### src/rtl/hqc_rmdecod_bytepack.sv
`default_nettype none
// ============================================================================
// Module      : hqc_rmdecod_bytepack
// Description : Packs decoded RM bytes little-endian into 64-bit words behind a
//               2-entry output FIFO. Optional checker: HQC_BYTEPACK_ERRCHK_EN.
// Revision    : 1.0 - initial release
// ============================================================================
module hqc_rmdecod_bytepack #(
    parameter int PARAM_SECURITY = 128,
    parameter int N1             = (PARAM_SECURITY == 256) ? 90 :
                                   (PARAM_SECURITY == 192) ? 56 : 46,
    parameter int DOUT_W         = 64,
    parameter int NWORDS         = (N1 + 7) / 8
) (
    input  logic              clk_i,
    input  logic              rst_i,
    input  logic              start_i,
    input  logic [7:0]        din_i,
    input  logic              din_valid_i,
    output logic [DOUT_W-1:0] dout_o,
    output logic [3:0]        dout_addr_o,
    output logic              dout_valid_o,
    input  logic              dout_ready_i,
    output logic              done_o,
    output logic              err_o
);

    localparam int              c_BCW       = $clog2(N1);
    localparam logic [c_BCW-1:0] c_LAST_BYTE = c_BCW'(N1 - 1);
    localparam logic [3:0]       c_LAST_WORD = 4'(NWORDS - 1);

    typedef enum logic [1:0] {
        S_IDLE  = 2'd0,
        S_PACK  = 2'd1,
        S_FLUSH = 2'd2
    } state_t;

    state_t             state_q, state_d;
    logic [c_BCW-1:0]   byte_cnt_q, byte_cnt_d;
    logic [2:0]         lane_q, lane_d;
    logic [3:0]         word_q, word_d;
    logic [DOUT_W-1:0]  pack_q, pack_d;
    logic               pend_vld_q, pend_vld_d;
    logic [DOUT_W-1:0]  pend_data_q, pend_data_d;
    logic [3:0]         pend_addr_q, pend_addr_d;
    logic [1:0]         fifo_cnt_q, fifo_cnt_d;
    logic [DOUT_W-1:0]  head_data_q, head_data_d;
    logic [3:0]         head_addr_q, head_addr_d;
    logic [DOUT_W-1:0]  tail_data_q, tail_data_d;
    logic [3:0]         tail_addr_q, tail_addr_d;

    logic               w_accept;
    logic               w_last;
    logic               w_pop;
    logic               w_push;
    logic               w_done;
    logic [DOUT_W-1:0]  w_merged;
`ifdef HQC_BYTEPACK_ERRCHK_EN
    logic               w_ovf;
    logic               err_q, err_d;
`endif

    assign w_accept = (state_q == S_PACK) && din_valid_i && !start_i;
    assign w_last   = (byte_cnt_q == c_LAST_BYTE);
    assign w_merged = pack_q | (DOUT_W'(din_i) << {lane_q, 3'b000});
    assign w_pop    = (fifo_cnt_q != 2'd0) && dout_ready_i;
    assign w_push   = pend_vld_q;
    // A simultaneous start or reset aborts the message, so no completion pulse
    assign w_done   = w_pop && (state_q == S_FLUSH) && (head_addr_q == c_LAST_WORD)
                      && !start_i && !rst_i;

    always_comb begin
        state_d     = state_q;
        byte_cnt_d  = byte_cnt_q;
        lane_d      = lane_q;
        word_d      = word_q;
        pack_d      = pack_q;
        pend_vld_d  = 1'b0;
        pend_data_d = pend_data_q;
        pend_addr_d = pend_addr_q;

        if (start_i) begin
            state_d    = S_PACK;
            byte_cnt_d = '0;
            lane_d     = 3'd0;
            word_d     = 4'd0;
            pack_d     = '0;
        end else begin
            if (w_accept) begin
                if (lane_q == 3'd7 || w_last) begin
                    pend_vld_d  = 1'b1;
                    pend_data_d = w_merged;
                    pend_addr_d = word_q;
                    pack_d      = '0;
                    lane_d      = 3'd0;
                    word_d      = w_last ? 4'd0 : word_q + 4'd1;
                end else begin
                    pack_d = w_merged;
                    lane_d = lane_q + 3'd1;
                end
                byte_cnt_d = w_last ? '0 : byte_cnt_q + c_BCW'(1);
                if (w_last) begin
                    state_d = S_FLUSH;
                end
            end
            if (state_q == S_FLUSH && w_done) begin
                state_d = S_IDLE;
            end
        end
    end

    always_comb begin
        fifo_cnt_d  = fifo_cnt_q;
        head_data_d = head_data_q;
        head_addr_d = head_addr_q;
        tail_data_d = tail_data_q;
        tail_addr_d = tail_addr_q;
`ifdef HQC_BYTEPACK_ERRCHK_EN
        w_ovf       = 1'b0;
`endif
        if (start_i) begin
            fifo_cnt_d = 2'd0;
        end else begin
            case (fifo_cnt_q)
                2'd0: begin
                    if (w_push) begin
                        head_data_d = pend_data_q;
                        head_addr_d = pend_addr_q;
                        fifo_cnt_d  = 2'd1;
                    end
                end
                2'd1: begin
                    if (w_push && w_pop) begin
                        head_data_d = pend_data_q;
                        head_addr_d = pend_addr_q;
                    end else if (w_push) begin
                        tail_data_d = pend_data_q;
                        tail_addr_d = pend_addr_q;
                        fifo_cnt_d  = 2'd2;
                    end else if (w_pop) begin
                        fifo_cnt_d = 2'd0;
                    end
                end
                default: begin
                    if (w_pop) begin
                        head_data_d = tail_data_q;
                        head_addr_d = tail_addr_q;
                        if (w_push) begin
                            tail_data_d = pend_data_q;
                            tail_addr_d = pend_addr_q;
                        end else begin
                            fifo_cnt_d = 2'd1;
                        end
                    end else if (w_push) begin
                        // Full with no pop: the newest word is dropped
`ifdef HQC_BYTEPACK_ERRCHK_EN
                        w_ovf = 1'b1;
`endif
                    end
                end
            endcase
        end
    end

`ifdef HQC_BYTEPACK_ERRCHK_EN
    always_comb begin
        err_d = err_q | w_ovf | (din_valid_i && (state_q != S_PACK));
        if (start_i) begin
            err_d = 1'b0;
        end
    end

    always_ff @(posedge clk_i) begin
        if (rst_i) begin
            err_q <= 1'b0;
        end else begin
            err_q <= err_d;
        end
    end

    assign err_o = err_q;
`else
    assign err_o = 1'b0;
`endif

    always_ff @(posedge clk_i) begin
        if (rst_i) begin
            state_q     <= S_IDLE;
            byte_cnt_q  <= '0;
            lane_q      <= 3'd0;
            word_q      <= 4'd0;
            pack_q      <= '0;
            pend_vld_q  <= 1'b0;
            pend_data_q <= '0;
            pend_addr_q <= 4'd0;
            fifo_cnt_q  <= 2'd0;
            head_data_q <= '0;
            head_addr_q <= 4'd0;
            tail_data_q <= '0;
            tail_addr_q <= 4'd0;
        end else begin
            state_q     <= state_d;
            byte_cnt_q  <= byte_cnt_d;
            lane_q      <= lane_d;
            word_q      <= word_d;
            pack_q      <= pack_d;
            pend_vld_q  <= pend_vld_d;
            pend_data_q <= pend_data_d;
            pend_addr_q <= pend_addr_d;
            fifo_cnt_q  <= fifo_cnt_d;
            head_data_q <= head_data_d;
            head_addr_q <= head_addr_d;
            tail_data_q <= tail_data_d;
            tail_addr_q <= tail_addr_d;
        end
    end

    assign dout_o       = head_data_q;
    assign dout_addr_o  = head_addr_q;
    assign dout_valid_o = (fifo_cnt_q != 2'd0);
    assign done_o       = w_done;

endmodule
`default_nettype wire
### config.mk
export PLATFORM = asap7
export DESIGN_NAME = hqc_rmdecod_bytepack
export DESIGN_NICKNAME = d
export VERILOG_FILES = /design/src/rtl/hqc_rmdecod_bytepack.sv
export SDC_FILE = /design/constraint.sdc
export NUM_CORES = 1
export LEC_CHECK = 0
export BUFFER_PORTS_ARGS = -buffer_cell BUFx2_ASAP7_75t_R
export CAP_MARGIN = 10
export CORE_AREA = 1 1 20.1 20.3
export CORNER = BC
export CTS_CLUSTER_SIZE = 10
export DETAILED_ROUTE_END_ITERATION = 6
export DIE_AREA = 0 0 21.1 21.3
export PLACE_DENSITY = 0.74
export REMOVE_ABC_BUFFERS = 1
export SLEW_MARGIN = 20
export SYNTH_ARGS = -nofsm -noshare
export SYNTH_HDL_FRONTEND = slang
export SYNTH_SLANG_ARGS = --single-unit
### constraint.sdc
# times in ps, capacitances in fF
create_clock -name clk_i -period 278 [get_ports clk_i]
set_clock_uncertainty 10 [all_clocks]
set_input_delay 13.9 -clock clk_i [delete_from_list [all_inputs] [get_ports clk_i]]
set_output_delay 13.9 -clock clk_i [all_outputs]
set_load 5 [all_outputs]
Word-level counts from Yosys, hierarchy flattened
Cells that the tools add are included.

word-level totals
  bits in registers = 286
  latch bits = 0
  bits in read-only memories = 0
  memories = 0
  memory bits (writable) = 0

cells by class
  divide/modulo/power cells = 0
  shift-type cells = 1
  mux-type cells = 32
  order comparisons = 0
  reductions and logical operators = 28
  multiply operators = 0
  eq/ne operators = 11
  bitwise logic cells = 4
  $add $sub $neg = 3

operator list
  cell                                            number
  two-way mux 64 bit                              7
  case mux 64 bit (2 select lines)                2
  OR 64 bit                                       1
  << shifter 8 x 6 -> 64 bit                      1
  two-way mux 4 bit                               7
  case mux 4 bit (2 select lines)                 2
  two-way mux 2 bit                               6
  logical AND 1 bit                               9
  nonzero test 3 bit                              3
  AND reduction 4 bit                             2
  adder 6 x 1 -> 6 bit (second input constant)    1
  == test 6 bit (second input constant)           1
  two-way mux 6 bit                               1
  inequality test 2 bit (second input constant)   3
  AND reduction 2 bit                             3
  OR reduction 3 bit                              2
  two-way mux 1 bit                               5
  AND reduction 5 bit                             1
  adder 4 x 1 -> 4 bit (second input constant)    1
  == test 2 x 1 -> 1 bit (second input constant)  2
  == test 4 x 3 -> 1 bit (second input constant)  1
  case mux 2 bit (2 select lines)                 1
  nonzero test 2 bit                              2
  adder 3 x 1 -> 3 bit (second input constant)    1
  11 further kinds                                14

Logic depth before layout (Yosys ltp)
Gate-level depths: netlist of run 1.

  depth after elaboration = 9
  depth in mapped cells = 8

Worst setup path before layout of run 1
Ideal clock, no wire load.

  path type = register to register
  start = register fifo_cnt_q[1]
  end = register tail_addr_q[0]
  cell stages (with the launch flop) = 7
  data arrival time = 179.6 ps
  slack = 73.2 ps
  required time = 252.8 ps
  cell sequence = DFFHQNx1 -> INVx2 -> NAND2x2 -> BUFx2 -> BUFx2 -> AO211x2 -> OA211x2

on the way
  cells in the longest elaborated chain, start to end = 5
  elaborated cells between the ends (all ways) = 10
  those cells by class = 2 x eq/ne; 1 x mux; 1 x bitwise; 6 x reduce/logical

ends and longest elaborated chain
  what                             RTL line  source
  start, declared                  46        logic [1:0] fifo_cnt_q, fifo_cnt_d;
  start signal, assigned           210       fifo_cnt_q <= fifo_cnt_d;
  nonzero test 2 bit               66        assign w_pop = (fifo_cnt_q != 2'd0) && dout_ready_i;
  logical AND 1 bit                66
  logical AND 1 bit                133       if (w_push && w_pop) begin
  inequality test 2 bit (no line)  --
  AND reduction 4 bit (no line)    --
  end signal, assigned             214       tail_addr_q <= tail_addr_d;
  end, declared                    50        logic [3:0] tail_addr_q, tail_addr_d;

Parallel ways exist; a longest one is shown, timed or not.
A chain may end at the register's enable or synchronous reset.

Worst setup path in the final report of run 1
  start = register fifo_cnt_q[1]
  end = register head_data_q[20], in the netlist dout_o[20]

on the way
  cells in the longest elaborated chain, start to end = 5
  elaborated cells between the ends (all ways) = 10
  those cells by class = 3 x eq/ne; 1 x mux; 6 x reduce/logical

ends and longest elaborated chain
  what                             RTL line  source
  nonzero test 2 bit               66
  logical AND 1 bit                66
  logical AND 1 bit                133
  inequality test 2 bit (no line)  --
  AND reduction 4 bit (no line)    --
  end signal, assigned             211       head_data_q <= head_data_d;
  end, declared                    47        logic [DOUT_W-1:0] head_data_q, head_data_d;

Parallel ways exist; a longest one is shown, timed or not.

==> results.txt, run 1 <==
* Synthesized area per cell: 0.144 µm²
* TritonCTS clock tree: done
- The via count of the first global-routing pass came to 11800.
* Wire length the detailed router placed on M2: 1.50 mm
- After detailed routing, the average wire length per cell comes to 2.36 µm.
- Post-layout minimum cycle time: 252 ps
- The first global-routing pass estimated ~6 mm of wire.
- The floorplan step set the die height to about 21 µm.
- Compared with the post-synthesis result, the final layout area differs by 7.60%.
* Total Nets Final: 1461
- The finished layout holds 1603 standard cells, fillers aside.
- At the pin with the least slew margin, the transition time is ~150 ps.
* Fraction of the cycle the final worst path needs: 90.6%
- Portion of the post-synthesis area used by sequential elements: between 40 and 50%
- Detail Route M3 WL: 1.89 mm
- For this run, the top clock speed supported by timing is 3.97 GHz.
* Count of port buffers added during placement: 82
* Floorplan die width: 21.1 µm
- Summed over all nets, wire length on M4 after detailed routing comes to 325 µm.
- Of the total synthesized cell area, the portion taken by AND, OR, NAND and NOR gates is 9.02%.
- Number of buffers between clock root and the deepest sink: 3
* Placement Setup Slack: 45.8 ps
- For the worst setup path, the data arrival time is ~300 ps.
- Leading post-synthesis cells by cell area: DFFHQNx1_ASAP7_75t_R, OA211x2_ASAP7_75t_R, AO211x2_ASAP7_75t_R
- The wire-length estimate of the detail-placed layout is 2.37 mm.
- For this run, the number of Yosys warnings is 1.
- Setup repair after global routing left no endpoint under its margin.
- For this design, the sink count on the clock tree is 286.
- All-Layer GR Usage: around a tenth
- In this run the static leakage power is about 130 nW.
- Placed cells: 1502
- In this run, synthesis produced a sequential element count of 286.
* Floorplan Core Area: around 370 µm²
- Critical path launch point: fifo_cnt_q[1]
- Hold path startpoint: rst_i
- In this run the critical register-to-register path is launched from fifo_cnt_q[1].
- Dominant combinational cell family by area after synthesis: compound AO/OA/AOI/OAI gates
- Cell row count: 71
- Critical path required time: approximately 330 ps
- After layout, the worst setup slack is roughly 26 ps.
- After global routing the overflow that remains totals 0.
- Iteration-0 DRC count of the detailed router: 287
- After synthesis, the largest area contributor takes up 42.2% of total cell area.
- Summing the areas of all fa, ha and maj instances in the mapped netlist gives 0% of the synthesized area.
* Number of buffers added for setup after CTS: 0
- Worst ir drop on vdd: 3.88 mV
* Via count: 12800
- CP max FO: 68
- CTS clk-pin slew, worst paths: 12 ps
- Gates resized during post-CTS repair numbered 0.
- The netlist uses 35 different library cells.
* Weighted congestion at the end of routability-driven global placement: 0.568
* Kind of start point of the critical path: flop
- The path class of the tightest hold or removal check is in -> reg.
* Wire length reported by the detailed router: 3.79 mm
* Post-route antenna net violation count: 0
- The worst pin sits at a relative slew slack of 54.3%.
- Leading cell type in the layout, fill and taps excluded: DFFHQNx1_ASAP7_75t_R
- Fillcell total: between 1500 and 2000
* Average via count per standard cell: 8.00
* Hold Fails Final Rpt: 0
- The final count of pins violating max slew came to 0.
* Total Die Area: around 450 µm²
* CTS Hold Bufs: 51
* Number of instances in the synthesized netlist: about 1400
- Clock tree synthesis inserted a total of 35 buffers.
* IO Pins: 84
- The pre-antenna-repair detailed-routing pass consisted of 4 iterations.
- For this run, design rule violations remaining after detail routing come to 0.
* CTS Root Cell: BUFx4_ASAP7_75t_R
- Most frequent cells in the layout: DFFHQNx1_ASAP7_75t_R, INVx1_ASAP7_75t_R, OA211x2_ASAP7_75t_R
- Antenna cell count: 0
- After Yosys synthesis, XOR and XNOR cells account for 0.325% of the synthesized area.
- Summing every instance area after synthesis gives 198 µm².
- Finish-stage setup viols: 0
* Worst Setup End Kind: flop
* Status: complete, no violations
* Fraction of registers with async set/reset: 0%
- At the later pin of the worst-skew pair, clock insertion delay measures 71 ps.
* Largest area contributor in the netlist: DFFHQNx1_ASAP7_75t_R
- PnR Total Power: around 2.8 mW
- Maximum capacitance violations: 0
- P per Cell Area: 13400 nW/µm²
- CTS H-tree depth: 2
* Summed negative setup slack over all endpoints: 0 ps
- Of the cells placed in the final design, the portion with a size suffix greater than 1 is 42.0%.
- Largest net degree at the start of global routing: 91
- The initial utilization of the core area, before any placement, comes to 54.1%.
* Fraction of the mapped netlist area in compound gates: about 38%
- In the synthesized netlist the dominant register cell turns out to be DFFHQNx1_ASAP7_75t_R.
- Worst setup path class: reg -> reg
[critical path, cell delays in order, from the launching register on]
cell and delay, ps:
DFFHQNx2_ASAP7_75t_R 59, NAND2x2_ASAP7_75t_R 22, AOI221x1_ASAP7_75t_R 14, BUFx3_ASAP7_75t_R 43, OA211x2_ASAP7_75t_R 51, AOI211x1_ASAP7_75t_R 11, BUFx2_ASAP7_75t_R 16
[cell usage after synthesis (all sizes together) (2+ instances only)]
cell / n
AND2: 16
AND3: 16
AND4: 3
AND5: 9
AO21: 51
AO211: 68
AOI21: 52
AOI211: 68
AOI221: 49
BUF: 130
DFFHQN: 286
INV: 240
NAND2: 48
NOR2: 6
NOR3: 2
OA21: 15
OA211: 207
OAI21: 3
OR2: 74
OR3: 20
XNOR2: 2
XOR2: 2
[path summary, 6_finish.rpt]
| kind | end | slack [ps] | depth (start not counted) |
|---|---|---|---|
| worst max register to register | dout_o[20] | 26 | 6 |
| worst max-delay path | dout_o[20] | 26 | 6 |
| worst min register to register | pack_q[36] | 26 | 1 |
| worst min-delay path | dout_o[33] | 0.7 | 5 |
[report_power, final]
group | total, mW | switching, mW | internal [mW]
clock | 1.18 | 0.535 | 0.645
sequential | 1.56 | 0.00123 | 1.56
combinational | 0.105 | 0.0717 | 0.0332
[per-stage QoR]
stage | utilization, % | instance area (µm²) | hold slack (ps)
final | 58.2 | 213 | 0.712
after global routing | 58.2 | 213 | 0.738
after CTS | 58.2 | 213 | 0.554
after detailed placement | 55.2 | 202 | 25.7
after global placement | 55.2 | 202 | 25.3
after floorplan | - | 187 | -0.835
[metal layers]
metal	vias to the layer above	track usage (%)	part of all wire [%]
M4	108	1.84	8.6
M6	0	0	0
M3	644	21.1	50
M7	-	0	0
M1	4945	-	-
M5	0	1.68	2.1
M2	7120	24.0	40
[sequential cells by signal, indices dropped and copies added (netlist names)]
name and count:
pend_vld_q 1, pend_data_q 64, lane_q 3, pend_addr_q 4
byte_cnt_q 6, tail_addr_q 4, tail_data_q 64, dout_addr_o 4
pack_q 64, state_q 2, fifo_cnt_q 2, dout_o 64
word_q 4
[final cells by class]
class / count / area [µm²] / area share (%)
Tie cell: 1 / 0.0437 / 0.0206
Inverter: 240 / 10.5 / 4.95
Timing Repair Buffer: 168 / 13.6 / 6.39
Clock buffer: 48 / 7.17 / 3.37
Clock inverter: 2 / 0.146 / 0.0686
Multi-Input combinational cell: 716 / 93.6 / 44.0
Sequential cell: 286 / 83.4 / 39.2
Tap cell: 142 / 4.14 / 1.95
[logic make-up after synthesis]
family | Yosys count
buffers and inverters | 370
flip-flops | 286
other | 1
XOR/XNOR | 4
AND/OR/NAND/NOR | 195
AO/OA/AOI/OAI | 517
Note: power is estimated with default switching activity, not from simulation.
==> run 2, diff against run 1 <==
CORE_AREA = 2.5 2.5 21.6 21.8   (was 1 1 20.1 20.3)
CTS_CLUSTER_DIAMETER = 8   (was unset)
DIE_AREA = 0 0 24.1 24.3   (was 0 0 21.1 21.3)
REMOVE_ABC_BUFFERS = unset   (was 1)
==> results.txt, run 2 (synthesized netlist as in run 1, its figures left out) <==
- Clock latency on the worst-skew pair, taken at its later pin, is between 70 and 80 ps.
- STA puts the critical path data required time at 323 ps.
- Internal power comes to 2.17 mW.
* Floorplan die width: 24.1 µm
* Switching share of power: 21.5%
* Tightest Pin Transition: 212 ps
- P per Cell Area: 13100 nW/µm²
* Global route overflow: 0
* Maximum capacitance violations: 0
- IO Pins: 84
- Fraction of layout instances using a drive strength above 1: 41.5%
* Wire length reported by the detailed router: slightly below 4 mm
* Highest cell delay on the worst timing path: 65 ps
- CTS Hold Bufs: between 50 and 60
* Final Max Slew Viols: 0
- Dividing the detail-routed wire length by the instance count gives 2.50 µm.
- Arrival time reported for the critical path endpoint: 310 ps
- Max-slew headroom: 33.9%
- Share of power burned in the clock network: approximately two fifths
* Vias in the first global route: 11400
- The count of endpoints failing hold in the final timing report is 0.
- Fraction of the cycle the final worst path needs: 95.1%
* Post-synthesis net count: 1386
- Floorplan Core Area: 360 µm²
* CP max FO: 68
* Worst ir drop on vdd: 4.14 mV
- On the critical path, the stage with the largest delay is an instance of DFFHQNx1_ASAP7_75t_R.
- Hold path startpoint: din_i[4]
- On the critical path the largest part of the delay comes from compound AO/OA/AOI/OAI gates.
* Leading cell type in the layout, fill and taps excluded: DFFHQNx1_ASAP7_75t_R
- Counting instances, the worst hold path has a depth of 6.
- Critical-path cell list: NAND2x2 -> AOI221x1 -> BUFx6f -> OA211x2 -> AOI211x1
* Most frequent cells in the layout: DFFHQNx1_ASAP7_75t_R, INVx1_ASAP7_75t_R, OA211x2_ASAP7_75t_R
* Total Nets Final: 1462
- Weighted congestion at the end of routability-driven global placement: about 0.54
* Count of port buffers added during placement: 82
- Post-layout minimum cycle time: 264 ps
- Kind of start point of the critical path: flop
* Number of buffers created by CTS: 34
- Summed over all nets, the switching power comes to between 0.5 and 0.6 mW.
* Finish-stage setup viols: 0
- For this design the static power due to leakage is 133 nW.
* Fin worst setup slack: 13.5 ps
- In this run, post-CTS repair resized a total of 0 instances.
- CTS clk-pin slew, worst paths: 12 ps
- Cell row count: 70
- Initial core utilization: 54.9%
* Worst Setup End Kind: flop
- The filler cells instantiated in the layout total between 1500 and 2000.
* Detailed placer's ending HPWL: 2.63 mm
* Placement Setup Slack: 53.7 ps
- End of the worst hold path: pack_q[28]
* Max Fclk: 3.78 GHz
- TritonCTS built the clock tree.
* CTS H-tree depth: 2
* Worst setup path class: reg -> reg
- Number of cells on the critical path: 5
- The die covers 586 µm².
- The tree is rooted in a BUFx4_ASAP7_75t_R.
- Via count: roughly 13000
* Register-to-Register Path Depth: 5
- The run finished with clean final reports.
- In this run, the combinational gates consume 3.9% of the power.
- The worst register-to-register path ends at dout_o[19].
* Global-route wire length before repair: between 6 and 7 mm
* All-Layer GR Usage: 7.96%
- In this run, the number of DRC markers left after iteration 0 of detailed routing was around 380.
- DRC violation count after routing: 0
* Worst min-delay path category: in -> reg
* Worst R2R Start: fifo_cnt_q[1]
- Post-route antenna net violation count: 0
- Sequential group share of total power: 56.3%
- Setup slack of the most critical reg-to-reg path: 14 ps
* Summed negative setup slack over all endpoints: 0 ps
* Antenna cell count: 0
- Largest net degree at the start of global routing: 90
- Buf+Inv Stages, Crit Path: 1
- From bottom edge to top edge, the die measures 24.3 µm.
- Average via count per standard cell: 8.04
- RSZ-0062 raised after global routing: no
- Count of clock tree sinks: 286
* Detailed-routing iteration count for the pre-antenna-repair pass: 4
- Number of buffers between clock root and the deepest sink: 3
- Number of buffers added for setup after CTS: 0
- Area added between synthesis and finish: 7.19%
run 2: changes by cell type in the layout (fill, tap and decap cells not counted), sizes merged:
cell	previous run	this run
BUF	216	207
run 2: power groups by stage:
stage                     registers (mW)  logic, mW  clock network [mW]
after floorplan                     1.60     0.0819                   0
after global placement              1.60     0.0912                   0
after detailed placement            1.60     0.0916                   0
after CTS                           1.56      0.106                1.11
after global routing                1.56      0.111                1.15
final                               1.56      0.107                1.10
run 2: worst max-delay path by stage:
stage                        from        endpoint  slack [ps]
floorplan           fifo_cnt_q[1]  tail_addr_q[0]          73
CTS                 fifo_cnt_q[1]          done_o          24
global route        fifo_cnt_q[1]          done_o          17
global placement       state_q[1]      pack_q[51]          55
finish              fifo_cnt_q[1]      dout_o[19]          14
detailed placement  fifo_cnt_q[1]      dout_o[37]          54
run 2: routing by layer:
layer | track usage, % | up-vias | routed length, µm
M3 | 16.0 | 655 | 1910
M2 | 19.2 | 7110 | 1650
M1 | - | 4937 | -
M6 | 0 | 0 | 0
M4 | 1.79 | 103 | 318
M7 | 0 | - | 0
M5 | 1.54 | 0 | 109
run 2: layout make-up:
class / instances / area [µm²] / share of cell area (%)
Clock buffer: 37 / 6.25 / 2.95
Clock inverter: 2 / 0.146 / 0.0688
Inverter: 240 / 10.5 / 4.96
Multi-Input combinational cell: 716 / 93.6 / 44.2
Sequential cell: 286 / 83.4 / 39.4
Tap cell: 140 / 4.08 / 1.93
Tie cell: 1 / 0.0437 / 0.0206
Timing Repair Buffer: 170 / 13.8 / 6.50
run 2: per-stage QoR:
step	hold slack [ps]	area [µm²]	utilization [%]	power [mW]	std cells
floorplan	13.7	198	-	1.69	1373
global placement	25.3	201	55.9	1.70	1499
detailed placement	25.8	201	55.9	1.70	1499
CTS	1.14	212	58.8	2.77	1592
global route	2.43	212	58.8	2.82	1592
finish	5.02	212	58.8	2.77	1592
run 2: worst min-delay path, delay by kind of cell:
family                 cells  cell delay, ps
AO/OA/AOI/OAI              1               7
buffers and inverters      4              57
AND/OR/NAND/NOR            1              16
==> run 3, diff against run 2 <==
CORE_AREA = 1 1 15.5 26.4   (was 2.5 2.5 21.6 21.8)
DIE_AREA = 0 0 16.5 27.4   (was 0 0 24.1 24.3)
==> results.txt, run 3 (synthesized netlist as in run 1, its figures left out) <==
- Status: complete, no violations
- Setup repair after global routing left no endpoint under its margin.
- In this run, the clock network consumes between 50% and 60% of the power.
- Count of port buffers added during placement: 82
- Critical path required time: 254 ps
* Sequential group share of total power: around 47%
- Fraction of layout instances using a drive strength above 1: 40.9%
- Cell internal power was estimated by the tool at 2.66 mW.
* Fin worst setup slack: approximately 35 ps
* Post-route antenna net violation count: 0
- In the routed design, unresolved DRC markers number 0.
* Cell row count: 93
- IO Pins: 84
- In this run, the combinational gates consume 3.2% of the power.
- Max-slew headroom: 10.6%
* Area added between synthesis and finish: 9.30%
- Finish-stage setup viols: 0
- The via count of the first global-routing pass was approximately 12000.
* Worst min-delay path category: in -> reg
- Leaving out fill and tap cells, the most frequent cells in the layout are DFFHQNx1_ASAP7_75t_R, INVx1_ASAP7_75t_R, OA211x2_ASAP7_75t_R.
- Kind of start point of the critical path: flop
* Die H: about 27 µm
- TritonCTS clock tree: done
- CP max FO: 9
* Fraction of the cycle the final worst path needs: between 80% and 90%
- Number of buffers created by CTS: 34
- Placed Area: 202 µm²
* Post-synthesis net count: 1386
- Dividing the detail-routed via count by the number of cells gives approximately 7.7.
- Worst-Skew Late Latency: 67 ps
- Clock tree synthesis selected as its root buffer the cell BUFx8_ASAP7_75t_R.
- Clock tree synthesis found a total of 286 sinks.
- The library cell used most frequently in the layout, excluding fill and tap cells, is DFFHQNx1_ASAP7_75t_R.
- Summed over all layers, the global routing overflow is 0.
- Summed over all cells, the static leakage comes to between 100 and 150 nW.
* Wire length per cell: roughly 2.5 µm
- Total Die Area: 452 µm²
- Number of buffers between clock root and the deepest sink: 3
- Maximum capacitance violations: 0
- Timing analysis after detailed placement gives a worst setup slack of 47.6 ps.
* Summed negative setup slack over all endpoints: 0 ps
- P per Cell Area: roughly 16000 nW/µm²
- The count of endpoints failing hold in the final timing report is 0.
- The worst setup path is of the reg -> out kind.
* Worst ir drop on vdd: 6.09 mV
- Arrival time reported for the critical path endpoint: 220 ps
- Clock-pin slew was measured on the worst setup and hold paths at 8 ps.
- Wire length reported by the detailed router: between 3 and 4 mm
- Via count: 12500
- The die is 16.5 µm wide.
- For this block, the initial DRC count from the detailed router was 323.
* Number of buffers added for setup after CTS: 0
- Entering global routing, the biggest net connects 70 pins.
* CTS H-tree depth: 2
* Detailed placer's ending HPWL: roughly 2.5 mm
- Tightest Pin Transition: roughly 290 ps
- Weighted congestion at the end of routability-driven global placement: 0.559
- Setup slack of the most critical reg-to-reg path: 38 ps
* Total Nets Final: 1447
* Max Fclk: 4.11 GHz
- Antenna cell count: 0
- Once the floorplan was initialized, standard cells occupied 54.4% of the core.
* Floorplan Core Area: roughly 360 µm²
- Post-layout minimum cycle time: 243 ps
* Detailed-routing iteration count for the pre-antenna-repair pass: 4
- The first global-routing pass estimated 6.24 mm of wire.
* All-Layer GR Usage: around a tenth
* Worst Setup End Kind: primary output
- Switching share of power: about a fifth
- Switching power total: 0.709 mW
* Area of all placed cells without fillers: 216 µm²
* Final Max Slew Viols: 0
## run 3: cell types whose count changed in the layout (fill, tap and decap cells not counted), moves of 2 or more
cell and delta:
BUFx6f_ASAP7_75t_R -7, BUFx4_ASAP7_75t_R -5, BUFx2_ASAP7_75t_R -15, BUFx16f_ASAP7_75t_R +30, BUFx3_ASAP7_75t_R +7, BUFx4f_ASAP7_75t_R -2
BUFx8_ASAP7_75t_R -24
## run 3: path summary, 6_finish.rpt
check           startpoint             end  depth (start not counted)
min reg2reg     pack_q[12]      pack_q[12]                          1
max reg2reg  fifo_cnt_q[1]      dout_o[13]                          5
min               din_i[0]  pend_data_q[0]                          5
max          fifo_cnt_q[1]          done_o                          3
## run 3: final cells by class
type	count	area, µm²
Clock buffer	35	10.5
Clock inverter	2	0.219
Fill cell	1784	147
Inverter	240	10.5
Multi-Input combinational cell	716	93.6
Sequential cell	286	83.4
Tap cell	186	5.42
Tie cell	1	0.0437
Timing Repair Buffer	155	12.3
## run 3: worst max-delay path: stages (launching register included)
cell and delay, ps:
DFFHQNx1_ASAP7_75t_R 63, NAND2x2_ASAP7_75t_R 27, AND5x1_ASAP7_75t_R 37, BUFx2_ASAP7_75t_R 23
## run 3: per-stage QoR
step / hold slack, ps / utilization, % / instances / power, mW
floorplan: 13.7 / - / 1373 / 1.69
global placement: 17.2 / 55.7 / 1545 / 1.70
detailed placement: 17.5 / 55.7 / 1545 / 1.70
CTS: 1.20 / 59.4 / 1621 / 3.38
global route: 1.59 / 59.4 / 1621 / 3.43
finish: 3.78 / 59.4 / 1621 / 3.37
## run 3: what timing repair did
item                      CTS  global route
gates resized for setup     0             0
hold buffers               39             0
hold endpoints to repair  109             0
## run 3: power groups by stage
stage / Combinational (mW) / Clock (mW) / Sequential, mW
2_1_floorplan: 0.0819 / 0 / 1.60
3_3_place_gp: 0.0919 / 0 / 1.60
3_5_place_dp: 0.0923 / 0 / 1.60
4_1_cts: 0.106 / 1.71 / 1.57
5_1_grt: 0.110 / 1.76 / 1.56
6_report: 0.106 / 1.70 / 1.57
## run 3: routing by layer
metal | vias to the layer above | wire (µm) | track usage, %
M4 | 121 | 353 | 2.26
M3 | 651 | 2120 | 23.6
M2 | 6872 | 1360 | 22.6
M5 | 0 | 158 | 3.13
M7 | - | 0 | 0
M6 | 0 | 0 | 0
M1 | 4905 | - | -
